==> config.mk <==
export PLATFORM = ihp-sg13g2
export DESIGN_NAME = mem_arbiter
export DESIGN_NICKNAME = d
export VERILOG_FILES = /design/src/rtl/mem_arbiter.sv
export SDC_FILE = /design/constraint.sdc
export NUM_CORES = 1
export LEC_CHECK = 0
export ABC_AREA = 0
export BUFFER_PORTS_ARGS = -buffer_cell sg13g2_buf_2
export CAP_MARGIN = 20
export CELL_PAD_IN_SITES_DETAIL_PLACEMENT = 1
export CELL_PAD_IN_SITES_GLOBAL_PLACEMENT = 1
export CORE_MARGIN = 22
export CORE_UTILIZATION = 37
export CTS_CLUSTER_SIZE = 8
export DETAILED_ROUTE_END_ITERATION = 7
export PLACE_DENSITY_LB_ADDON = 0.1
export SLEW_MARGIN = 40
export SYNTH_ARGS = -nofsm -noshare
export SYNTH_HDL_FRONTEND = slang
export SYNTH_SLANG_ARGS = --single-unit
==> constraint.sdc <==
create_clock -name CLK -period 1.1 [get_ports CLK]
set_clock_uncertainty 0.05 [all_clocks]
set_input_delay 0 -clock CLK [delete_from_list [all_inputs] [get_ports CLK]]
set_output_delay 0 -clock CLK [all_outputs]
set_load 0.05 [all_outputs]
==> src/rtl/mem_arbiter.sv <==
// Shared RAM port arbiter: serialises data and fetch requests onto one RAM
// port with data priority, returning one-cycle hit pulses with load data.
`timescale 1ns/1ps
module mem_arbiter #(
    parameter int ADDR_W  = 32,
    parameter int DATA_W  = 32,
    parameter int TIMEOUT = 255
) (
    input  logic              CLK,
    input  logic              nRST,
    input  logic              i_ren,
    input  logic [ADDR_W-1:0] i_addr,
    input  logic              d_ren,
    input  logic              d_wen,
    input  logic [ADDR_W-1:0] d_addr,
    input  logic [DATA_W-1:0] d_store,
    output logic              i_hit,
    output logic [DATA_W-1:0] i_load,
    output logic              d_hit,
    output logic [DATA_W-1:0] d_load,
    output logic              ram_ren,
    output logic              ram_wen,
    output logic [ADDR_W-1:0] ram_addr,
    output logic [DATA_W-1:0] ram_store,
    input  logic [DATA_W-1:0] ram_load,
    input  logic              ram_ready,
    output logic              err
);

    localparam logic [1:0] IDLE   = 2'd0;
    localparam logic [1:0] ACCESS = 2'd1;
    localparam logic [1:0] DONE   = 2'd2;

    localparam logic [1:0] OP_IFETCH = 2'd0;
    localparam logic [1:0] OP_DREAD  = 2'd1;
    localparam logic [1:0] OP_WRITE  = 2'd2;

    localparam logic [7:0] LAST_WAIT = 8'(TIMEOUT - 1);

    logic [1:0]        state;
    logic [1:0]        op;
    logic [7:0]        wait_cnt;
    logic [1:0]        grant_op;
    logic              grant_valid;
    logic              finish;
    logic [DATA_W-1:0] resp;

    always_comb begin
        grant_op    = OP_IFETCH;
        grant_valid = 1'b1;
        priority case (1'b1)
            d_wen:   grant_op = OP_WRITE;
            d_ren:   grant_op = OP_DREAD;
            i_ren:   grant_op = OP_IFETCH;
            default: grant_valid = 1'b0;
        endcase
    end

    // A timeout completes the access with a zero response.
    assign finish = ram_ready || (wait_cnt == LAST_WAIT);
    assign resp   = (ram_ready && op != OP_WRITE) ? ram_load : '0;

    always_ff @(posedge CLK or negedge nRST) begin
        if (!nRST) begin
            state     <= IDLE;
            op        <= OP_IFETCH;
            wait_cnt  <= '0;
            i_hit     <= 1'b0;
            d_hit     <= 1'b0;
            i_load    <= '0;
            d_load    <= '0;
            ram_ren   <= 1'b0;
            ram_wen   <= 1'b0;
            ram_addr  <= '0;
            ram_store <= '0;
            err       <= 1'b0;
        end else begin
            case (state)
                IDLE: begin
                    if (grant_valid) begin
                        op        <= grant_op;
                        ram_addr  <= (grant_op == OP_IFETCH) ? i_addr : d_addr;
                        ram_store <= (grant_op == OP_WRITE) ? d_store : '0;
                        ram_ren   <= (grant_op != OP_WRITE);
                        ram_wen   <= (grant_op == OP_WRITE);
                        wait_cnt  <= '0;
                        state     <= ACCESS;
                    end
                end
                ACCESS: begin
                    if (finish) begin
                        ram_ren <= 1'b0;
                        ram_wen <= 1'b0;
                        i_hit   <= (op == OP_IFETCH);
                        d_hit   <= (op != OP_IFETCH);
                        i_load  <= (op == OP_IFETCH) ? resp : '0;
                        d_load  <= (op == OP_DREAD) ? resp : '0;
                        if (!ram_ready) begin
                            err <= 1'b1;
                        end
                        state <= DONE;
                    end else begin
                        wait_cnt <= wait_cnt + 8'd1;
                    end
                end
                DONE: begin
                    i_hit  <= 1'b0;
                    d_hit  <= 1'b0;
                    i_load <= '0;
                    d_load <= '0;
                    state  <= IDLE;
                end
                default: begin
                    state <= IDLE;
                end
            endcase
        end
    end

endmodule
==> flow_summary.rst, run 1 <==
.. list-table::
   :header-rows: 1

   * - Metric
     - Value
   * - Warning count from the yosys run
     - 1
   * - Pre-CTS WS
     - -159 ps
   * - Type of the most critical hold path
     - in -> reg
   * - Total via count after detailed routing
     - 6,475
   * - Final HPWL DP
     - 27,700 microns
   * - Share of post-route cells with drive strength above 1
     - 33.9%
   * - Endpoints failing setup
     - 75
   * - Worst hold slack
     - 67.3 ps
   * - Worst slew margin
     - 89.3%
   * - Setup WS post-layout
     - -97.2 ps
   * - DRC
     - 0
   * - Unrepaired setup endpoints after global routing
     - yes
   * - Detailed Route WL
     - 39,400 microns
   * - Outcome
     - complete, but fails checks
   * - Final GP Congestion
     - 0.601
   * - Library cell occupying the most area in the post-synthesis netlist
     - sg13g2_dfrbpq_1
   * - Avg WL per Cell
     - 33.8 microns
   * - Max H-tree Level
     - 5
   * - Initial antenna violation count
     - 0
   * - Number of violations reported at the end of detailed-routing iteration 0
     - 240
   * - # clock sinks
     - 145
   * - Maximum number of pins on one net before global-route repair
     - 17
   * - Placement row count
     - 48
   * - Total core area
     - 0.0334 sq mm
   * - TritonCTS clock tree
     - done
   * - Violated checks
     - max-fanout violations, negative setup slack
   * - Number of global-route vias before repair
     - 7,190
   * - Final setup TNS
     - -5420 ps
   * - Number of nets produced by synthesis
     - 756
   * - Clock buffer count from CTS
     - 49
   * - Congestion Overflow GR
     - 0
   * - Max-fanout violation count
     - 1
   * - Final-report max-slew violation count
     - 0
   * - GR Metal2 Demand/Resource
     - 26.7%
   * - Element type at the critical path start
     - flip-flop
   * - Boundary pin count
     - 267
   * - Cell Count, Final, Fillers Out
     - 1,168
   * - Clock latency on the worst-skew pair
     - 370 ps
   * - Most frequent cell after synthesis
     - sg13g2_dfrbpq_1
   * - Number of instances in the synthesized netlist
     - 622
   * - Floorplan die area
     - 0.0524 sq mm
   * - Kind of end point of the critical path
     - flip-flop
   * - Root Driver
     - sg13g2_buf_8
   * - Cells after DPL
     - 966
   * - Starting density of the core
     - 37.8%
   * - Die height
     - 229 microns
   * - Commonest cells in the netlist
     - sg13g2_dfrbpq_1, sg13g2_and2_1, sg13g2_mux2_1
   * - Power per standard cell area
     - 1300 mW/mm^2
   * - Biggest area contributors in the synthesized netlist
     - sg13g2_dfrbpq_1, sg13g2_mux2_1, sg13g2_and2_1, sg13g2_nand2_1, sg13g2_nand3_1
   * - Highest achievable clock rate
     - 835 MHz
   * - Post-synth cell types
     - 28
   * - Clock-pin slew on the worst setup and hold paths
     - 30 ps
   * - Fraction of synthesized cell area taken by the top area cell type
     - 56.2%
   * - Remaining antenna violation count
     - 0
   * - Most Crowded Layer GR
     - Metal2
   * - Final number of hold-violating endpoints
     - 0
   * - Static leakage
     - 928 nW
   * - PortBufs
     - 266
   * - First-pass GRT wire length
     - 58,200 microns
   * - Final critical-path share of the clock period
     - 109%
   * - Biggest fanout along the worst timing path
     - 8
   * - Critical path arrival
     - 1390 ps
   * - Sequential fraction of the synthesis area
     - 56.2%
   * - Max rail drop VDD
     - 12,800 uV
   * - Tapcells inserted
     - 0
   * - Drt via density
     - 5.54
   * - Area growth from synthesis to layout
     - 59.6%
   * - Actual slew at the worst max-slew pin
     - 267 ps
   * - Horizontal die dimension
     - 229 microns
   * - First-pass DRT Iterations
     - 4
   * - Final antenna diode count
     - 0
   * - Most frequently used flop master after synthesis
     - sg13g2_dfrbpq_1
   * - Synthesized area
     - 0.0126 sq mm
   * - Number of nets in the layout
     - 1,289
   * - Post-Synthesis Mean Instance Area
     - 20.3 sq um
   * - Worst EP required
     - 1290 ps
   * - Seq cells post-synth
     - 145
   * - Max clock buf depth
     - 3
   * - Metal4 track demand over resource in global routing
     - 0.127%
   * - Final critical delay including setup and external delays
     - 1200 ps
   * - Final Power
     - 26.2 mW
   * - GRT Metal3 Usage
     - 14.6%
   * - Worst setup path category
     - reg -> reg
   * - GRT Total Usage
     - 10.0%
   * - Number of violations of the max-capacitance limit
     - 0
-- per-layer routing --
metal	up-vias	wire length, microns	part of all wire [%]
Metal1	3299	-	-
Metal2	3091	22600	57
Metal3	83	16400	41
Metal4	2	507	1.3
Metal5	-	2	0.0051
-- cells by family after synthesis --
| kind of cell | synth area share [%] |
|---|---|
| mux | 18.7 |
| simple gates | 18.4 |
| compound gates | 1.89 |
| buf+inv | 4.87 |
| flops | 56.2 |
-- per-stage QoR --
| stage | utilization [%] | area, sq um |
|---|---|---|
| floorplan | - | 12600 |
| global placement | 47.2 | 15800 |
| detailed placement | 47.2 | 15800 |
| CTS | 59.7 | 20000 |
| global route | 60.3 | 20200 |
| finish | 60.3 | 20200 |
-- final timing paths --
check / start / to / slack (ps) / depth (start not counted)
max in group asynchronous: nRST / ram_addr[29] / 280 / 5
worst min register to register: ram_store[25] / ram_store[25] / 230 / 2
worst max register to register: wait_cnt[4] / d_load[21] / -100 / 7
min in group asynchronous: nRST / i_load[17] / 210 / 2
worst max-delay path: wait_cnt[4] / d_load[21] / -100 / 7
worst min-delay path: d_ren / wait_cnt[6] / 70 / 4
-- registers in the layout, indices dropped and copies added, names as in the netlist --
| signal | count |
|---|---|
| ram_wen | 1 |
| i_load | 32 |
| state | 2 |
| ram_ren | 1 |
| d_load | 32 |
| err | 1 |
| ram_addr | 32 |
| ram_store | 32 |
| d_hit | 1 |
| wait_cnt | 8 |
| i_hit | 1 |
| op | 2 |
-- final cells by class --
type	instances	area (sq um)
Inverter	12	78.0
Fill cell	2030	13300
Multi-Input combinational cell	420	4930
Sequential cell	145	7110
Clock inverter	15	81.6
Timing Repair Buffer	527	6470
Clock buffer	49	1500
-- worst max-delay path: stages (launching register included) --
cell and delay, ps:
sg13g2_dfrbpq_2 180, sg13g2_and4_1 180, sg13g2_and4_1 160, sg13g2_o21ai_1 70, sg13g2_buf_4 110, sg13g2_buf_16 100, sg13g2_buf_16 80, sg13g2_mux2_1 140
-- cell usage in the layout (no fill, tap or decap), types with 26 or more instances in the layout --
cell	netlist	layout
sg13g2_buf_2	14	286
sg13g2_buf_1	21	58
sg13g2_inv_1	11	26
sg13g2_nand2_1	73	72
sg13g2_buf_16	4	27
sg13g2_buf_8	0	57
sg13g2_dlygate4sd3_1	0	133
sg13g2_mux2_1	130	130
sg13g2_dfrbpq_1	145	141
sg13g2_and2_1	133	133
sg13g2_nand3_1	36	36
-- power breakdown --
part	internal [mW]	switching, mW
clock	4.35	1.93
combinational	4.12	5.45
sequential	9.64	0.662
-- timing repair --
action / 4_1_cts / 5_1_grt
endpoints found under the setup margin: 113 / 127
pin swaps: 7 / 6
hold buffers: 133 / 0
setup buffers: 5 / 1
gates cloned: 0 / 0
resized for setup: 38 / 30
endpoints found under the hold margin: 144 / 0
(Power assumes the default switching activity.)
==> run 2: changes to the inputs <==
--- a/config.mk
+++ b/config.mk
@@ -11,7 +11,7 @@
 export CELL_PAD_IN_SITES_DETAIL_PLACEMENT = 1
 export CELL_PAD_IN_SITES_GLOBAL_PLACEMENT = 1
 export CORE_MARGIN = 22
-export CORE_UTILIZATION = 37
+export CORE_UTILIZATION = 41
 export CTS_CLUSTER_SIZE = 8
 export DETAILED_ROUTE_END_ITERATION = 7
 export PLACE_DENSITY_LB_ADDON = 0.1
==> constraint.sdc (replaced) <==
create_clock -name CLK -period 1.3 [get_ports CLK]
set_clock_uncertainty 0.05 [all_clocks]
set_input_delay 0 -clock CLK [delete_from_list [all_inputs] [get_ports CLK]]
set_output_delay 0 -clock CLK [all_outputs]
set_load 0.05 [all_outputs]
==> run 2 against run 1 <==
Highest routed layer is now Metal4. Combinational power is 25% lower. Global-route usage is 0.48 points higher. Non-clock buffer count is 29 lower. Register-to-register slack better by 170 ps. Critical path type unchanged. Critical endpoint is now d_load[2]. First-iteration DRC count is 14% higher. Wire length is 3.7% lower. Cell count is 2.5% lower. The run ends with max-fanout violations unresolved. Worst setup slack better by 170 ps. Largest cell class unchanged. Utilization is 2.7 points higher. Worst hold slack better by 29 ps. Fmax is 2.1% lower.
==> flow_summary.rst, run 2 (synthesis gave the netlist of run 1 again) <==
.. list-table::
   :header-rows: 1

   * - Metric
     - Value
   * - Outcome
     - complete, but fails checks
   * - Violated checks
     - max-fanout violations
   * - Worst EP required
     - 1500 ps
   * - Metal4 track demand over resource in global routing
     - 0.478%
   * - # clock sinks
     - 145
   * - Worst setup path category
     - reg -> reg
   * - Fill cell total of the finished layout
     - 1,812
   * - Final Power
     - 21.3 mW
   * - Power per standard cell area
     - 1110 mW/mm^2
   * - Total core area
     - 0.0305 sq mm
   * - Setup WS post-layout
     - 77.3 ps
   * - Final critical-path share of the clock period
     - 94.1%
   * - First-pass GRT wire length
     - 56,300 microns
   * - Maximum number of pins on one net before global-route repair
     - 17
   * - Die height
     - 220 microns
   * - Commonest non-fill, non-tap cells in the layout
     - sg13g2_buf_2, sg13g2_dfrbpq_1, sg13g2_dlygate4sd3_1, sg13g2_and2_1, sg13g2_mux2_1
   * - Number of violations reported at the end of detailed-routing iteration 0
     - 273
   * - Final HPWL DP
     - 26,200 microns
   * - Unrepaired setup endpoints after global routing
     - no
   * - Share of post-route cells with drive strength above 1
     - 30.9%
   * - Endpoints failing setup
     - 0
   * - First-pass DRT Iterations
     - 4
   * - GR Metal2 Demand/Resource
     - 27.0%
   * - Static leakage
     - 782 nW
   * - Max-fanout violation count
     - 1
   * - Most frequent standard cell in the layout excluding fill and tap cells
     - sg13g2_buf_2
   * - Critical path arrival
     - 1420 ps
   * - Final antenna diode count
     - 0
   * - Element type at the critical path start
     - flip-flop
   * - Final number of hold-violating endpoints
     - 0
   * - Avg WL per Cell
     - 33.3 microns
   * - Drt via density
     - 5.61
   * - PortBufs
     - 266
   * - Type of the most critical hold path
     - in -> reg
   * - Biggest fanout along the worst timing path
     - 8
   * - Clock latency on the worst-skew pair
     - 370 ps
   * - Boundary pin count
     - 267
   * - Floorplan die area
     - 0.0482 sq mm
   * - Final-report max-slew violation count
     - 0
   * - Remaining antenna violation count
     - 0
   * - Starting density of the core
     - 41.5%
   * - Final setup TNS
     - 0 ps
   * - Initial antenna violation count
     - 0
   * - Pre-CTS WS
     - 17.8 ps
   * - Detailed Route WL
     - 38,000 microns
   * - DRC
     - 0
   * - Final GP Congestion
     - 0.596
   * - Horizontal die dimension
     - 220 microns
   * - Placement row count
     - 46
   * - Number of nets in the layout
     - 1,260
   * - Max H-tree Level
     - 5
   * - Number of global-route vias before repair
     - 7,117
   * - Final critical delay including setup and external delays
     - 1220 ps
   * - Number of violations of the max-capacitance limit
     - 0
   * - Worst slew margin
     - 88.9%
   * - GRT Total Usage
     - 10.5%
   * - Cell Count, Final, Fillers Out
     - 1,139
   * - Area growth from synthesis to layout
     - 51.8%
   * - Total via count after detailed routing
     - 6,390
   * - Cells after DPL
     - 938
   * - Highest achievable clock rate
     - 818 MHz
   * - Most Crowded Layer GR
     - Metal2
   * - Clock-pin slew on the worst setup and hold paths
     - 30 ps
   * - GRT Metal3 Usage
     - 15.8%
   * - Clock buffer count from CTS
     - 49
   * - Max clock buf depth
     - 3
   * - Tapcells inserted
     - 0
   * - Root Driver
     - sg13g2_buf_8
   * - Max rail drop VDD
     - 13,500 uV
   * - Congestion Overflow GR
     - 0
   * - Kind of end point of the critical path
     - flip-flop
   * - TritonCTS clock tree
     - done
   * - Actual slew at the worst max-slew pin
     - 279 ps
[run 2: path summary, 6_finish.rpt]
| kind | from | endpoint | slack (ps) | cells past startpoint |
|---|---|---|---|---|
| max | wait_cnt[1] | d_load[2] | 80 | 6 |
| min | d_ren | op[1] | 100 | 6 |
| max reg2reg | wait_cnt[1] | d_load[2] | 80 | 6 |
| min reg2reg | ram_store[26] | ram_store[26] | 230 | 2 |
| max in group asynchronous | nRST | ram_addr[22] | 410 | 5 |
| min in group asynchronous | nRST | d_load[13] | 220 | 2 |
[run 2: cell type report]
| class | count | area [sq um] | area share, % |
|---|---|---|---|
| clock inverters | 15 | 81.6 | 0.426 |
| inverters | 12 | 67.1 | 0.350 |
| flip-flops and latches | 145 | 7100 | 37.0 |
| clock buffers | 49 | 1500 | 7.84 |
| repair buffers | 498 | 5510 | 28.7 |
| multi-input cells | 420 | 4920 | 25.6 |
[run 2: timing repair]
| action | in CTS | in global routing |
|---|---|---|
| hold buffers | 135 | 0 |
| resized for setup | 0 | 16 |
| endpoints found under the setup margin | 0 | 78 |
| setup buffers | 0 | 2 |
| endpoints found under the hold margin | 145 | 0 |
[run 2: metrics by stage]
stage / util [%] / area (sq um) / hold slack (ps)
after global placement: 50.3 / 15300 / 123
after detailed placement: 50.3 / 15300 / 127
after global routing: 63.0 / 19200 / 123
after floorplan: - / 12600 / 47.0
final: 63.0 / 19200 / 96.0
after CTS: 62.7 / 19100 / 85.9
[run 2: metal layers]
layer / share of wire, % / wire length, microns / vias up
Metal2: 55 / 20900 / 3054
Metal4: 2.8 / 1070 / 0
Metal1: - / - / 3219
Metal3: 42 / 16000 / 117
Metal5: 0 / 0 / -
[run 2: worst max-delay path, stage by stage, from the launching register on]
cell and delay [ps]:
sg13g2_dfrbpq_1 180, sg13g2_nor2b_2 100, sg13g2_and4_1 110, sg13g2_o21ai_1 170, sg13g2_buf_4 180, sg13g2_buf_4 140
sg13g2_mux2_1 180
[run 2: where the power goes]
part / switching [mW] / total [mW] / internal (mW)
logic: 4.44 / 7.22 / 2.78
clock network: 1.62 / 5.30 / 3.68
registers: 0.576 / 8.73 / 8.16
total: 6.64 / 21.3 / 14.6
==> run 3: changes to the inputs <==
--- a/config.mk
+++ b/config.mk
@@ -15,6 +15,7 @@
 export CTS_CLUSTER_SIZE = 8
 export DETAILED_ROUTE_END_ITERATION = 7
 export PLACE_DENSITY_LB_ADDON = 0.1
+export SETUP_SLACK_MARGIN = 0.4
 export SLEW_MARGIN = 40
 export SYNTH_ARGS = -nofsm -noshare
 export SYNTH_HDL_FRONTEND = slang
==> run 3 against run 2 <==
The run still ends with max-fanout violations unresolved. Critical path depth rose by 2. Flip-flop and latch count stayed put. Worst hold slack lost 14 ps. Fmax shrank 3.7%. Cell area up 8.8%. Sequential share of layout area down 2.9 points. Global-route usage rose by 0.99 points. First-iteration DRC count rose by 7.0%. Critical endpoint is now wait_cnt[7]. Largest cell class unchanged.
==> flow_summary.rst, run 3 (synthesis gave the netlist of run 1 again) <==
.. list-table::
   :header-rows: 1

   * - Metric
     - Value
   * - Max clock buf depth
     - 3
   * - Count of buffer and inverter cells on the critical path
     - 4
   * - Clock buffer count from CTS
     - 49
   * - Final GP Congestion
     - 0.594
   * - Final antenna diode count
     - 0
   * - GRT Total Usage
     - 11.5%
   * - First-pass GRT wire length
     - 61,300 microns
   * - Cells along the critical path
     - and4_1 -> and4_1 -> buf_1 -> buf_2 -> o21ai_1 -> buf_1 -> buf_1 -> a22oi_1
   * - Violated checks
     - max-fanout violations
   * - Detailed Route WL
     - 43,000 microns
   * - Static leakage
     - 714 nW
   * - Initial antenna violation count
     - 0
   * - Pre-CTS WS
     - -146 ps
   * - Most frequent standard cell in the layout excluding fill and tap cells
     - sg13g2_buf_2
   * - Endpoints failing setup
     - 0
   * - Setup WS post-layout
     - 29.8 ps
   * - Horizontal die dimension
     - 220 microns
   * - Floorplan die area
     - 0.0482 sq mm
   * - Worst EP required
     - 1490 ps
   * - Kind of end point of the critical path
     - flip-flop
   * - Tapcells inserted
     - 0
   * - PortBufs
     - 266
   * - Commonest non-fill, non-tap cells in the layout
     - sg13g2_buf_2, sg13g2_dfrbpq_1, sg13g2_dlygate4sd3_1, sg13g2_and2_1, sg13g2_mux2_1
   * - Final-report max-slew violation count
     - 0
   * - Power per standard cell area
     - 1130 mW/mm^2
   * - Max-fanout violation count
     - 1
   * - Clock latency on the worst-skew pair
     - 370 ps
   * - Starting density of the core
     - 41.5%
   * - Final setup TNS
     - 0 ps
   * - First-pass DRT Iterations
     - 4
   * - Number of violations reported at the end of detailed-routing iteration 0
     - 292
   * - Cell repeated most along the worst path
     - sg13g2_buf_1
   * - Placed instance area
     - 0.0154 sq mm
   * - Placement row count
     - 46
   * - Element type at the critical path start
     - flip-flop
   * - Largest stage delay on the critical path
     - 180 ps
   * - Avg WL per Cell
     - 36.5 microns
   * - Die height
     - 220 microns
   * - Number of global-route vias before repair
     - 7,359
   * - Share of post-route cells with drive strength above 1
     - 38.5%
   * - Final critical-path share of the clock period
     - 97.7%
   * - Actual slew at the worst max-slew pin
     - 270 ps
   * - Number of violations of the max-capacitance limit
     - 0
   * - Worst setup path category
     - reg -> reg
   * - Congestion Overflow GR
     - 0
   * - Drt via density
     - 5.70
   * - Unrepaired setup endpoints after global routing
     - yes
   * - Worst slew margin
     - 89.3%
   * - # clock sinks
     - 145
   * - Clock-pin slew on the worst setup and hold paths
     - 30 ps
   * - Final critical delay including setup and external delays
     - 1270 ps
   * - Biggest fanout along the worst timing path
     - 3
   * - Root Driver
     - sg13g2_buf_8
   * - Critical path's slowest cell
     - sg13g2_dfrbpq_2
   * - Type of the most critical hold path
     - in -> reg
   * - Area growth from synthesis to layout
     - 65.1%
   * - Worst hold slack
     - 82.2 ps
   * - Number of nets in the layout
     - 1,298
   * - Remaining antenna violation count
     - 0
   * - DRC
     - 0
   * - Total core area
     - 0.0305 sq mm
   * - Highest achievable clock rate
     - 787 MHz
   * - Outcome
     - complete, but fails checks
   * - Family of cells with the greatest summed delay on the critical path
     - buffers and inverters
   * - TritonCTS clock tree
     - done
   * - Boundary pin count
     - 267
   * - Area of all placed cells without fillers
     - 0.0209 sq mm
   * - Total via count after detailed routing
     - 6,710
   * - Max rail drop VDD
     - 15,600 uV
   * - Final number of hold-violating endpoints
     - 0
   * - Final HPWL DP
     - 26,600 microns
   * - Critical path arrival
     - 1460 ps
   * - Max H-tree Level
     - 5
   * - Maximum number of pins on one net before global-route repair
     - 17
[run 3: changes by cell type in the layout (fill, tap and decap cells not counted), sizes merged]
cell,before,now
dlygate4sd3,135,136
buf,412,449
[run 3: tightest hold or removal path: stages]
cell and delay, ps:
sg13g2_buf_2 80, sg13g2_and4_1 120, sg13g2_buf_8 90, sg13g2_and2_1 70
sg13g2_mux2_1 110
[run 3: final timing paths]
path,from,end,slack [ps],cells past startpoint
max,wait_cnt[6],wait_cnt[7],30,8
min,ram_ready,d_load[29],80,5
max reg2reg,wait_cnt[6],wait_cnt[7],30,8
min reg2reg,ram_store[16],ram_store[16],230,2
max in group asynchronous,nRST,wait_cnt[0],470,4
min in group asynchronous,nRST,i_load[8],330,3
[run 3: per-layer routing]
metal | vias up | track usage [%] | routed length, microns
Metal4 | 0 | 0.745 | 1410
Metal3 | 134 | 16.5 | 17300
Metal5 | - | 0 | 0
Metal2 | 3274 | 30.3 | 24300
Metal1 | 3302 | - | -
[run 3: report_power, final]
group | internal, mW | total, mW | switching, mW
clock network | 3.68 | 5.36 | 1.68
logic | 4.31 | 9.29 | 4.97
registers | 8.17 | 8.83 | 0.663
total | 16.2 | 23.5 | 7.31
[run 3: cell type report]
type / count / area, sq um
Fill cell: 1716 / 9600
Sequential cell: 145 / 7110
Timing Repair Buffer: 536 / 6960
Multi-Input combinational cell: 420 / 5130
Clock buffer: 49 / 1500
Clock inverter: 15 / 81.6
Inverter: 12 / 78.0
[run 3: per-stage QoR]
step                      std cells  power, mW  utilization, %
after detailed placement        943       15.5            50.5
final                          1177       23.5            68.5
after floorplan                 622       13.4               -
after CTS                      1167       22.5            66.8
after global placement          943       15.4            50.5
after global routing           1177       24.3            68.5
[run 3: timing repair]
item / in CTS / in global routing
endpoints found under the setup margin: 145 / 146
hold endpoints to repair: 148 / 0
hold buffers: 136 / 0
resized for setup: 129 / 58
pin swaps: 13 / 14
setup buffers: 24 / 10
